<file path="config.mk">
export PLATFORM = ihp-sg13g2
export DESIGN_NAME = inv_sequencer
export DESIGN_NICKNAME = d
export VERILOG_FILES = /design/src/rtl/inv_sequencer_pkg.sv /design/src/rtl/inv_sq_chunker.sv /design/src/rtl/inv_sequencer.sv
export SDC_FILE = /design/constraint.sdc
export NUM_CORES = 1
export LEC_CHECK = 0
export BUFFER_PORTS_ARGS = -buffer_cell sg13g2_buf_2
export CAP_MARGIN = 20
export CORE_MARGIN = 25
export CORE_UTILIZATION = 46
export DETAILED_ROUTE_END_ITERATION = 8
export GPL_TIMING_DRIVEN = 0
export PLACE_DENSITY = 0.7
export SYNTH_ARGS = -nofsm -noshare
export SYNTH_HDL_FRONTEND = slang
export SYNTH_HIERARCHICAL = 1
export SYNTH_SLANG_ARGS = --single-unit
</file>
<file path="constraint.sdc">
create_clock -name clk -period 3.4 [get_ports clk]
set_input_delay 0.34 -clock clk [delete_from_list [all_inputs] [get_ports clk]]
set_output_delay 0.34 -clock clk [all_outputs]
set_load 0.05 [all_outputs]
</file>
<file path="src/rtl/inv_sequencer_pkg.sv">
`default_nettype none
// +----------------------------------------------------------------------+
// | inv_sequencer_pkg                                                    |
// | Shared state encoding, mux selects and helpers for the inversion FSM.|
// | Rev 1.0                                                              |
// +----------------------------------------------------------------------+
package inv_sequencer_pkg;

    typedef enum logic [2:0] {
        ST_IDLE     = 3'd0,
        ST_LOAD     = 3'd1,
        ST_SAVE     = 3'd2,
        ST_SQR      = 3'd3,
        ST_MUL_REQ  = 3'd4,
        ST_MUL_WAIT = 3'd5,
        ST_DONE     = 3'd6
    } state_t;

    // exp_sel = e asks the exponent unit for 2^e back-to-back squarings
    localparam logic [1:0] c_SQ1 = 2'd0;
    localparam logic [1:0] c_SQ2 = 2'd1;
    localparam logic [1:0] c_SQ4 = 2'd2;
    localparam logic [1:0] c_SQ8 = 2'd3;

    localparam logic c_OPB_S   = 1'b0;
    localparam logic c_OPB_A   = 1'b1;
    localparam logic c_RES_EXP = 1'b0;
    localparam logic c_RES_MUL = 1'b1;

    function automatic int msb_index(input int value);
        int idx;
        idx = 0;
        for (int b = 0; b < 31; b++) begin
            if (value[b]) idx = b;
        end
        return idx;
    endfunction

endpackage
`default_nettype wire

</file>
<file path="src/rtl/inv_sq_chunker.sv">
`default_nettype none
// +----------------------------------------------------------------------+
// | inv_sq_chunker                                                       |
// | Largest squaring run 2^e (e <= 3) that fits in the remaining count.  |
// | Rev 1.0                                                              |
// +----------------------------------------------------------------------+
module inv_sq_chunker
    import inv_sequencer_pkg::*;
#(
    parameter int KW = 5
) (
    input  logic [KW-1:0] i_rem,
    output logic [1:0]    o_exp_sel,
    output logic [KW-1:0] o_pow
);

    logic [31:0] w_rem;

    assign w_rem = 32'(i_rem);

    always_comb begin
        if (w_rem >= 32'd8)      o_exp_sel = c_SQ8;
        else if (w_rem >= 32'd4) o_exp_sel = c_SQ4;
        else if (w_rem >= 32'd2) o_exp_sel = c_SQ2;
        else                     o_exp_sel = c_SQ1;
    end

    assign o_pow = KW'(32'd1 << o_exp_sel);

endmodule
`default_nettype wire

</file>
<file path="src/rtl/inv_sequencer.sv">
`default_nettype none
// +----------------------------------------------------------------------+
// | inv_sequencer                                                        |
// | Itoh-Tsujii control for GF(2^M) inversion: squarings and multiplies. |
// | Rev 1.0                                                              |
// +----------------------------------------------------------------------+
module inv_sequencer
    import inv_sequencer_pkg::*;
#(
    parameter int M = 16
) (
    input  logic       clk,
    input  logic       rst,
    input  logic       start,
    output logic       busy,
    output logic       done,
    output logic       ld_a,
    output logic       save,
    output logic       w_en,
    output logic       res_sel,
    output logic [1:0] exp_sel,
    output logic       opb_sel,
    output logic       mul_req,
    input  logic       mul_ack
);

    localparam int KW = $clog2(M) + 1;
    localparam int JW = $clog2(M);
    localparam int c_J0 = msb_index(M - 1) - 1;
    localparam logic [63:0] c_MM1 = 64'(M - 1);

    state_t        r_state;
    state_t        w_state_nxt;
    logic [KW-1:0] r_k;
    logic [KW-1:0] w_k_nxt;
    logic [KW-1:0] r_rem;
    logic [KW-1:0] w_rem_nxt;
    logic [KW-1:0] r_pow;
    logic [KW-1:0] w_rem_left;
    logic [JW-1:0] r_j;
    logic [JW-1:0] w_j_nxt;
    logic [JW-1:0] w_j_dec;
    logic [5:0]    w_jidx;
    logic          w_jbit;
    logic          r_inc;
    logic          w_inc_nxt;
    logic          r_fin;
    logic          w_fin_nxt;
    logic          w_mul_nxt;
    logic [1:0]    w_chunk_exp;
    logic [KW-1:0] w_chunk_pow;

    logic          r_busy;
    logic          r_done;
    logic          r_ld_a;
    logic          r_save;
    logic          r_w_en;
    logic          r_res_sel;
    logic [1:0]    r_exp_sel;
    logic          r_opb_sel;
    logic          r_mul_req;

    // j is read as two's complement; its top bit going high means all bits consumed
    assign w_j_dec    = r_j - JW'(1);
    assign w_jidx     = 6'(r_j);
    assign w_jbit     = c_MM1[w_jidx];
    assign w_rem_left = r_rem - r_pow;
    assign w_mul_nxt  = (w_state_nxt == ST_MUL_REQ) || (w_state_nxt == ST_MUL_WAIT);

    inv_sq_chunker #(
        .KW (KW)
    ) u_chunker (
        .i_rem     (w_rem_nxt),
        .o_exp_sel (w_chunk_exp),
        .o_pow     (w_chunk_pow)
    );

    always_comb begin
        w_state_nxt = r_state;
        w_k_nxt     = r_k;
        w_rem_nxt   = r_rem;
        w_j_nxt     = r_j;
        w_inc_nxt   = r_inc;
        w_fin_nxt   = r_fin;
        case (r_state)
            ST_IDLE: begin
                if (start) w_state_nxt = ST_LOAD;
            end
            ST_LOAD: begin
                w_k_nxt   = KW'(1);
                w_j_nxt   = JW'(c_J0);
                w_inc_nxt = 1'b0;
                if (c_J0 < 0) begin
                    w_fin_nxt   = 1'b1;
                    w_rem_nxt   = KW'(1);
                    w_state_nxt = ST_SQR;
                end else begin
                    w_fin_nxt   = 1'b0;
                    w_state_nxt = ST_SAVE;
                end
            end
            ST_SAVE: begin
                w_rem_nxt   = r_k;
                w_state_nxt = ST_SQR;
            end
            ST_SQR: begin
                w_rem_nxt = w_rem_left;
                if (w_rem_left != '0) w_state_nxt = ST_SQR;
                else if (r_fin)       w_state_nxt = ST_DONE;
                else                  w_state_nxt = ST_MUL_REQ;
            end
            ST_MUL_REQ: begin
                w_state_nxt = ST_MUL_WAIT;
            end
            ST_MUL_WAIT: begin
                if (mul_ack) begin
                    if (!r_inc && w_jbit) begin
                        w_k_nxt     = r_k << 1;
                        w_inc_nxt   = 1'b1;
                        w_rem_nxt   = KW'(1);
                        w_state_nxt = ST_SQR;
                    end else begin
                        w_k_nxt   = r_inc ? (r_k + KW'(1)) : (r_k << 1);
                        w_inc_nxt = 1'b0;
                        w_j_nxt   = w_j_dec;
                        if (w_j_dec[JW-1]) begin
                            w_fin_nxt   = 1'b1;
                            w_rem_nxt   = KW'(1);
                            w_state_nxt = ST_SQR;
                        end else begin
                            w_state_nxt = ST_SAVE;
                        end
                    end
                end
            end
            ST_DONE: begin
                w_state_nxt = ST_IDLE;
            end
            default: begin
                w_state_nxt = ST_IDLE;
            end
        endcase
    end

    // Outputs are decoded from the next state so they leave flops directly.
    // W follows the product bus for the whole wait; the value on the ack edge is the one kept.
    always_ff @(posedge clk) begin
        if (rst) begin
            r_state   <= ST_IDLE;
            r_k       <= '0;
            r_rem     <= '0;
            r_pow     <= '0;
            r_j       <= '0;
            r_inc     <= 1'b0;
            r_fin     <= 1'b0;
            r_busy    <= 1'b0;
            r_done    <= 1'b0;
            r_ld_a    <= 1'b0;
            r_save    <= 1'b0;
            r_w_en    <= 1'b0;
            r_res_sel <= c_RES_EXP;
            r_exp_sel <= c_SQ1;
            r_opb_sel <= c_OPB_S;
            r_mul_req <= 1'b0;
        end else begin
            r_state   <= w_state_nxt;
            r_k       <= w_k_nxt;
            r_rem     <= w_rem_nxt;
            r_pow     <= w_chunk_pow;
            r_j       <= w_j_nxt;
            r_inc     <= w_inc_nxt;
            r_fin     <= w_fin_nxt;
            r_busy    <= (w_state_nxt != ST_IDLE) && (w_state_nxt != ST_DONE);
            r_done    <= (w_state_nxt == ST_DONE);
            r_ld_a    <= (w_state_nxt == ST_LOAD);
            r_save    <= (w_state_nxt == ST_SAVE);
            r_w_en    <= (w_state_nxt == ST_SQR) || (w_state_nxt == ST_MUL_WAIT);
            r_res_sel <= (w_state_nxt == ST_MUL_WAIT) ? c_RES_MUL : c_RES_EXP;
            r_exp_sel <= (w_state_nxt == ST_SQR) ? w_chunk_exp : c_SQ1;
            r_opb_sel <= (w_mul_nxt && w_inc_nxt) ? c_OPB_A : c_OPB_S;
            r_mul_req <= w_mul_nxt;
        end
    end

    assign busy    = r_busy;
    assign done    = r_done;
    assign ld_a    = r_ld_a;
    assign save    = r_save;
    assign w_en    = r_w_en;
    assign res_sel = r_res_sel;
    assign exp_sel = r_exp_sel;
    assign opb_sel = r_opb_sel;
    assign mul_req = r_mul_req;

endmodule
`default_nettype wire
</file>
### Word level (Yosys, flattened, before mapping)

Memories as Yosys holds them, arrays and structs flattened. A register that Yosys moved wholly into a read port is not among the register bits.
Index checks and enable logic that the tools add are counted.

* bits in registers: 34
* bits in read-only memories: 16
* logic and storage cells: 88
* memories kept: 1

* $add $sub $neg: 3
* $lt $le $gt $ge: 4
* equality and inequality tests: 15
* shift operators: 1
* multiplexer cells: 33
* bitwise operators: 1
* reductions and logical operators: 14

Memories
* (name not given): depth 16, bits a word 1, read ports 1, clocked after Yosys merged registers in 1, wr ports 0, line inv_sequencer.sv:66 `assign w_jbit = c_MM1[w_jidx];`

Operators by type and width (count)
* two-way mux 5 bit: 6
* one-hot mux 3 bit (6 select lines): 1
* two-way mux 4 bit: 4
* equality test 3 bit, second input constant: 5
* one-hot mux 5 bit (3 select lines): 1
* equality test 3 x 2 -> 1 bit, second input constant: 4
* two-way mux 1 bit: 11
* one-hot mux 5 bit (2 select lines): 1
* two-way mux 3 bit: 3
* one-hot mux 4 bit (2 select lines): 1
* < comparator 4 x 7 -> 1 bit, second input constant: 1
* equality test 3 x 1 -> 1 bit, second input constant: 2
* two-way mux 2 bit: 3
* != test 2 bit, second input constant: 3
* adder 5 x 1 -> 5 bit, second input constant: 1
* >= comparator 5 x 2 -> 1 bit, second input constant: 1
* >= comparator 5 x 3 -> 1 bit, second input constant: 1
* >= comparator 5 x 4 -> 1 bit, second input constant: 1
* nonzero test 5 bit: 1
* << shifter 1 x 2 -> 5 bit, first input constant: 1
* subtractor 5 bit: 1
* one-hot mux 1 bit (2 select lines): 2
* AND reduction 4 bit: 1
* subtractor 4 x 1 -> 4 bit, second input constant: 1
* 11 further kinds: 14

### Longest topological paths before layout

Gate-level depths: netlist of run 1.

* depth after elaboration: 11
* mapped depth: 9
* depth with buffers taken out: 9

### By module

Netlist of run 1, hierarchy kept.

Modules (own cells, without submodules)
* inv_sequencer: instances 1, cells an instance 227, area an instance 3606.7 um^2, sequential area each 1714.6 um^2
* inv_sq_chunker: instances 1, cells an instance 10, area an instance 85.3 um^2, sequential area each 0.0 um^2

### Worst setup path before layout of run 1

No wires, ideal clock.

* path kind: input -> register
* start point: in mul_ack
* end point: reg r_pow[2]
* setup time: 125 ps
* data arrival time: 1219 ps
* setup slack: 2056 ps
* stages: 9
* cell sequence: buf_8 nand3_1 a21oi_1 nor2_1 a22oi_1 nand2_1 nor2_2 and2_1 nor2b_1

* cells in the longest elaborated chain, start to end: 7
* elaborated cells between the ends (all ways): 9

Ends and longest elaborated chain
* start, declared: line inv_sequencer.sv:24 `input logic mul_ack`
* two-way mux 5 bit (*): line inv_sequencer.sv:116 `if (mul_ack) begin`
* one-hot mux 5 bit (3 select lines) (*): line inv_sequencer.sv:85 `case (r_state)`
* net w_rem_nxt[4]: line inv_sequencer.sv:37 `logic [KW-1:0] w_rem_nxt;`
* >= comparator 5 x 2 -> 1 bit: line inv_sq_chunker.sv:24 `else if (w_rem >= 32'd2) o_exp_sel = c_SQ2;`
* two-way mux 1 bit: line inv_sq_chunker.sv:24
* two-way mux 2 bit: line inv_sq_chunker.sv:23 `else if (w_rem >= 32'd4) o_exp_sel = c_SQ4;`
* two-way mux 2 bit (*): line inv_sq_chunker.sv:22 `if (w_rem >= 32'd8) o_exp_sel = c_SQ8;`
* << shifter 1 x 2 -> 5 bit (*): line inv_sq_chunker.sv:28 `assign o_pow = KW'(32'd1 << o_exp_sel);`
* net w_chunk_pow[2]: line inv_sequencer.sv:51 `logic [KW-1:0] w_chunk_pow;`
* end signal, assigned: line inv_sequencer.sv:169 `r_pow <= w_chunk_pow;`
* end, declared: line inv_sequencer.sv:38 `logic [KW-1:0] r_pow;`

Mark *: on every way through the listed nets, which the timed path passes. The rest lies on a longest branch.
A chain may end at the register's enable or synchronous reset.

### Worst setup path after layout of run 1

* start point: reg r_state[0]
* end point: reg r_pow[1]

* cells in the longest elaborated chain, start to end: 7
* elaborated cells between the ends (all ways): 11

Ends and longest elaborated chain
* start, declared: line inv_sequencer.sv:32 `state_t r_state;`
* start signal, assigned: line inv_sequencer.sv:166 `r_state <= w_state_nxt;`
* equality test 3 bit / equality test 3 x 2 -> 1 bit (equally long branches): line inv_sequencer.sv:85
* one-hot mux 5 bit (3 select lines) (*): line inv_sequencer.sv:85
* net w_rem_nxt[4]: line inv_sequencer.sv:37
* >= comparator 5 x 2 -> 1 bit: line inv_sq_chunker.sv:24
* two-way mux 1 bit: line inv_sq_chunker.sv:24
* two-way mux 2 bit: line inv_sq_chunker.sv:23
* two-way mux 2 bit (*): line inv_sq_chunker.sv:22
* << shifter 1 x 2 -> 5 bit (*): line inv_sq_chunker.sv:28
* net w_chunk_pow[1]: line inv_sequencer.sv:51

Marks and branches as above.

==> flow_summary.yaml, run 1 <==
clocking:
  cts.hold.buffers_added: 0
  cts-resized-gates: 0
  numCtsBuffers: 9
  cts_setup_buffers: 0
  cts_tree: "done"
  clock_sinks: 35
  clk_pin_slew_ns: 0.04
  cts_root_buf: "buf_4"
  clk_path_buf_depth: 2
  htree_levels: 3
  clock_latency_ns: 0.23
detailed_routing:
  routedWlPerCell_um: 20.32
  first_iter_violations: 105
  via_per_inst: 5.773
  metal4_length_um: 216
  postRouteAntennaNets: 0
  wl_metal2_um: 3321
  first_pass_iters: 4
  drcViolationCount: 0
  drt-total-wl_um: 6176
  wl_metal3_um: 2638
  vias: 1755
grt:
  antenna_found_initial: 0
  gr-usage-metal4_pct: 0.1639
  grt_pass1_wl_um: 9986
  grt_pass1_vias: 1701
  grt_max_degree: 9
  track_usage_pct: 4.576
  grt.metal2_usage_pct: 11.70
  grt.busiest_layer: "Metal2"
  use_metal3_pct: 6.999
  grt-ovfl-total: 0
finish:
  multiInputGateArea_sq_um: 1693
  final_layout_size_suffix_gt1_share_pct: 10.86
  diodes: 0
  seqCellArea_sq_um: 1715
  most-common-layout-cells: "35 x dfrbpq_1, 35 x tiehi"
  fin_nets: 305
  final_cells: 304
  final_core_util_pct: 55.11
  fillers: 453
  area_growth_pct: 15.23
sta:
  rsz0062_at_grt: "false"
  finalHoldViolations: 0
  setup_viol: 0
  final_max_slew_viol_count: 0
  drv_fanout: 0
  tightest_slew_ns: 0.2689
  relSlewSlack_pct: 89.28
  period_share_pct: 54.22
  clock_skew_ns: 0.006201
  tns_ns: 0
  clock.fmax_mhz: 542.4
  min_period_ns: 1.844
logic_synthesis:
  syn_avg_cell_area_sq_um: 15.58
  ys.flop_type: "dfrbpq_1"
  ys_ff_latch: 35
  ys_seq_area_share_pct: 46.44
  yosys_warnings: 4
  synthCells: 237
  yosysUniqueCellTypes: 32
  syn_area_sq_um: 3692
placement:
  globalplace.congestion: 0.4846
  dp_hpwl_um: 4847
  io_buffers: 11
  dp_cells: 290
floorplan:
  ios: 14
  die_h_um: 139.6
  die_w_um: 139.6
  tapCellCount: 0
  dieArea_sq_um: 19490
  start_util_pct: 47.83
  core_sq_um: 7720
  num_rows: 23
hold_path:
  hp-class: "primary input to register"
  holdPathStages: 3
worst_setup_path:
  startpoint_type: "register"
  end_kind: "register"
  critPathMaxFanout: 8
  critical_path_class: "register to register"
  required_ns: 3.50
  worstPathArrival_ns: 1.94
  rr_worst_depth: 9
run:
  drv_cap: 0
power_and_ir_drop:
  power.density_nw_per_um2: 218.1
  peakVddDrop_mv: 1.636
  p_leak_nw: 232.4
outcome:
  status: "complete, no violations"
[Yosys cell counts (5+ instances only)]
library cell	number	area (sq um)
and2_1	7	63.50
inv_1	17	92.53
o21ai_1	22	199.6
nand3_1	5	45.36
buf_8	6	141.5
nor3_1	8	72.58
nor2_1	22	159.7
nor4_1	5	54.43
nor2b_1	14	127.0
dfrbpq_1	35	1715
a221oi_1	7	101.6
a21o_1	6	76.20
nand2_1	22	159.7
a22oi_1	8	86.79
nand2b_1	7	63.50
a21oi_1	16	145.2
[state kept, by name, summed over array words and instances, names as in the netlist, 2 cells and up]
name and count:
r_k 5, r_pow 5, r_rem 5, r_j 4
r_state 3, exp_sel 2
[cell families (layout without fill, tap and decap cells)]
logic type	count (synthesis)	count (layout)	share of synthesized area, %
muxes	4	4	1.966
xor gates and xnor gates	8	8	3.145
DFF	35	35	46.44
AOI/OAI and AO/OA	59	59	16.50
other	2	36	0.3932
buffers and inverters	27	60	7.322
and+or+nand+nor	102	102	24.23
[power by group]
part / switching (mW) / internal (mW) / total [mW]
registers: 0.00884 / 0.581 / 0.590
logic: 0.0808 / 0.0575 / 0.138
clock network: 0.0981 / 0.101 / 0.200
total: 0.188 / 0.740 / 0.928
[path summary, 6_finish.rpt]
path | slack (ns) | end | start
hold reg to reg | 0.30 | r_fin | r_fin
hold / removal | 0.29 | ld_a | start
setup / recovery | 1.56 | r_pow[1] | r_state[0]
setup reg to reg | 1.56 | r_pow[1] | r_state[0]
[routing by layer]
metal   share of wire [%]  up-vias
Metal3                 43       41
Metal1                  -      933
Metal5                  0        -
Metal4                3.5        0
Metal2                 54      781
[critical path, cell delays in order (launching register included)]
cell and delay (ns):
dfrbpq_1 0.22, buf_8 0.09, buf_1 0.18, nand3_1 0.30, a21oi_1 0.27, nor2_1 0.09, a22oi_1 0.12, nand2_1 0.14
nor4_1 0.17, nor2b_1 0.13
[final cells by class]
class / instances / area share [%]
clock buffers: 9 / 3.070
inverters: 17 / 2.175
tie cells: 36 / 6.141
repair buffers: 19 / 3.710
clock inverters: 5 / 0.6397
multi-input cells: 173 / 39.79
flip-flops and latches: 35 / 40.30
plain buffers: 10 / 4.179
[through the flow]
step                cell area, sq um  total power [mW]  hold slack, ns  setup WS [ns]
finish                          4255            0.9280          0.2910          1.557
global route                    4255            0.9711          0.2650          1.385
CTS                             4255            0.9350          0.2784          1.557
detailed placement              4097            0.7349          0.2874          1.539
global placement                4039            0.7312          0.2804          1.727
floorplan                       3939            0.7039          0.2595          2.056
Note: power is estimated with default switching activity, not from simulation.
==> run 2: changes to the inputs <==
Settings changed: PLACE_DENSITY 0.7 to 0.72.
Clock period 3.4 ns to 1.5 ns, I/O delays scaled along.
==> flow_summary.yaml, run 2 (same netlist as run 1, synthesis figures left out) <==
clocking:
  clk_pin_slew_ns: 0.04
  numCtsBuffers: 9
  clk_path_buf_depth: 2
  cts_tree: "done"
  clock_latency_ns: 0.22
  cts_root_buf: "buf_4"
  cts.hold.buffers_added: 0
  clock_sinks: 35
  htree_levels: 3
finish:
  fin_nets: 317
  area_growth_pct: 18.92
  largest_registers: "r_k: 5 flops, r_pow: 5 flops, r_rem: 5 flops"
  diodes: 0
  final_layout_size_suffix_gt1_share_pct: 14.24
  most-common-layout-cells: "35 x tiehi, 33 x dfrbpq_1, 22 x inv_1, 22 x o21ai_1, 22 x nor2_1"
  fillers: 441
  final_common_cell: "tiehi"
  multiInputGateArea_sq_um: 1727
  final_cells: 316
  seqCellArea_sq_um: 1718
detailed_routing:
  drcViolationCount: 0
  postRouteAntennaNets: 0
  routedWlPerCell_um: 19.99
  vias: 1800
  first_pass_iters: 4
  via_per_inst: 5.696
  drt-total-wl_um: 6316
  first_iter_violations: 119
floorplan:
  num_rows: 23
  core_sq_um: 7720
  die_h_um: 139.6
  ios: 14
  tapCellCount: 0
  dieArea_sq_um: 19490
  die_w_um: 139.6
  start_util_pct: 47.83
worst_setup_path:
  startpoint_type: "register"
  required_ns: 1.60
  r2r_setup_slack_ns: 0.08
  critical_path_class: "register to register"
  worstReg2RegEnd: "r_pow[1]"
  critPathMaxFanout: 8
  rr_worst_depth: 10
  worstPathArrival_ns: 1.52
  timing.rr.start: "r_state[2]"
  end_kind: "register"
sta:
  relSlewSlack_pct: 89.89
  tns_ns: 0
  holdWs_ns: 0.1026
  final_max_slew_viol_count: 0
  period_share_pct: 94.69
  tightest_slew_ns: 0.2534
  clock_skew_ns: 0.006722
  setup_viol: 0
  min_period_ns: 1.420
  clock.fmax_mhz: 704.0
  finalHoldViolations: 0
  drv_fanout: 0
grt:
  grt-ovfl-total: 0
  grt_max_degree: 9
  antenna_found_initial: 0
  grt_pass1_vias: 1647
  track_usage_pct: 4.581
  grt_pass1_wl_um: 9842
placement:
  io_buffers: 11
  globalplace.congestion: 0.4815
  dp_cells: 290
  dp_hpwl_um: 4754
hold_path:
  hold_start: "start"
  hp-class: "primary input to register"
  holdPathStages: 3
  hold_end: "ld_a"
power_and_ir_drop:
  p_leak_nw: 226.3
  power.density_nw_per_um2: 483.3
  peakVddDrop_mv: 2.654
run:
  drv_cap: 0
outcome:
  status: "complete, no violations"
[run 2: cell count changes in the layout (fill, tap and decap cells not counted), sizes merged]
cell / delta
buf: +12
[run 2: worst max-delay path, stage by stage, from the launching register on]
cell and delay (ns):
dfrbpq_1 0.23, buf_8 0.10, buf_1 0.16, nor2b_2 0.12, buf_1 0.10, buf_1 0.08
nor3_1 0.11, a21o_1 0.12, inv_1 0.06, nor4_1 0.10, nor2b_1 0.12
[run 2: metrics by stage]
step	instance area (sq um)	util [%]	setup WS, ns	power [mW]
final	4391	56.87	0.07960	2.122
after detailed placement	4097	53.07	-0.3032	1.665
after CTS	4269	55.30	0.0006648	2.119
after floorplan	3939	-	0.1827	1.596
after global routing	4391	56.87	-0.03837	2.225
after global placement	4039	52.31	-0.1706	1.657
[run 2: what timing repair did]
action,4_1_cts,5_1_grt
cloned,0,0
pin swaps,1,6
resized for setup,2,11
endpoints found under the hold margin,0,0
setup endpoints to repair,6,6
setup buffers,1,11
[run 2: worst max-delay path by stage]
| stage | end | cells past startpoint | startpoint |
|---|---|---|---|
| floorplan | r_pow[2] | 9 | r_state[2] |
| global placement | r_pow[2] | 9 | r_state[2] |
| CTS | r_pow[2] | 10 | r_inc |
| global route | r_pow[0] | 10 | r_state[0] |
| finish | r_pow[1] | 10 | r_state[2] |
| detailed placement | r_pow[2] | 10 | r_state[0] |
[run 2: layer usage]
metal   up-vias  track usage [%]  share of wire [%]  routed length [um]
Metal2      771            12.22                 53                3336
Metal1      954                -                  -                   -
Metal4        4                0                5.2                 329
Metal5        -                0               0.46                  29
Metal3       71            6.746                 41                2620
[run 2: final cells by class]
cell class | instances | share of cell area [%]
Clock buffer | 9 | 2.975
Clock inverter | 5 | 0.6198
Sequential cell | 35 | 39.13
Buffer | 10 | 4.050
Tie cell | 36 | 5.950
Multi-Input combinational cell | 173 | 39.34
Timing Repair Buffer | 31 | 5.826
Inverter | 17 | 2.107
[run 2: where the power goes]
group | internal, mW | switching [mW] | total, mW
Clock | 0.229 | 0.218 | 0.448
Combinational | 0.143 | 0.191 | 0.334
Sequential | 1.32 | 0.0212 | 1.34
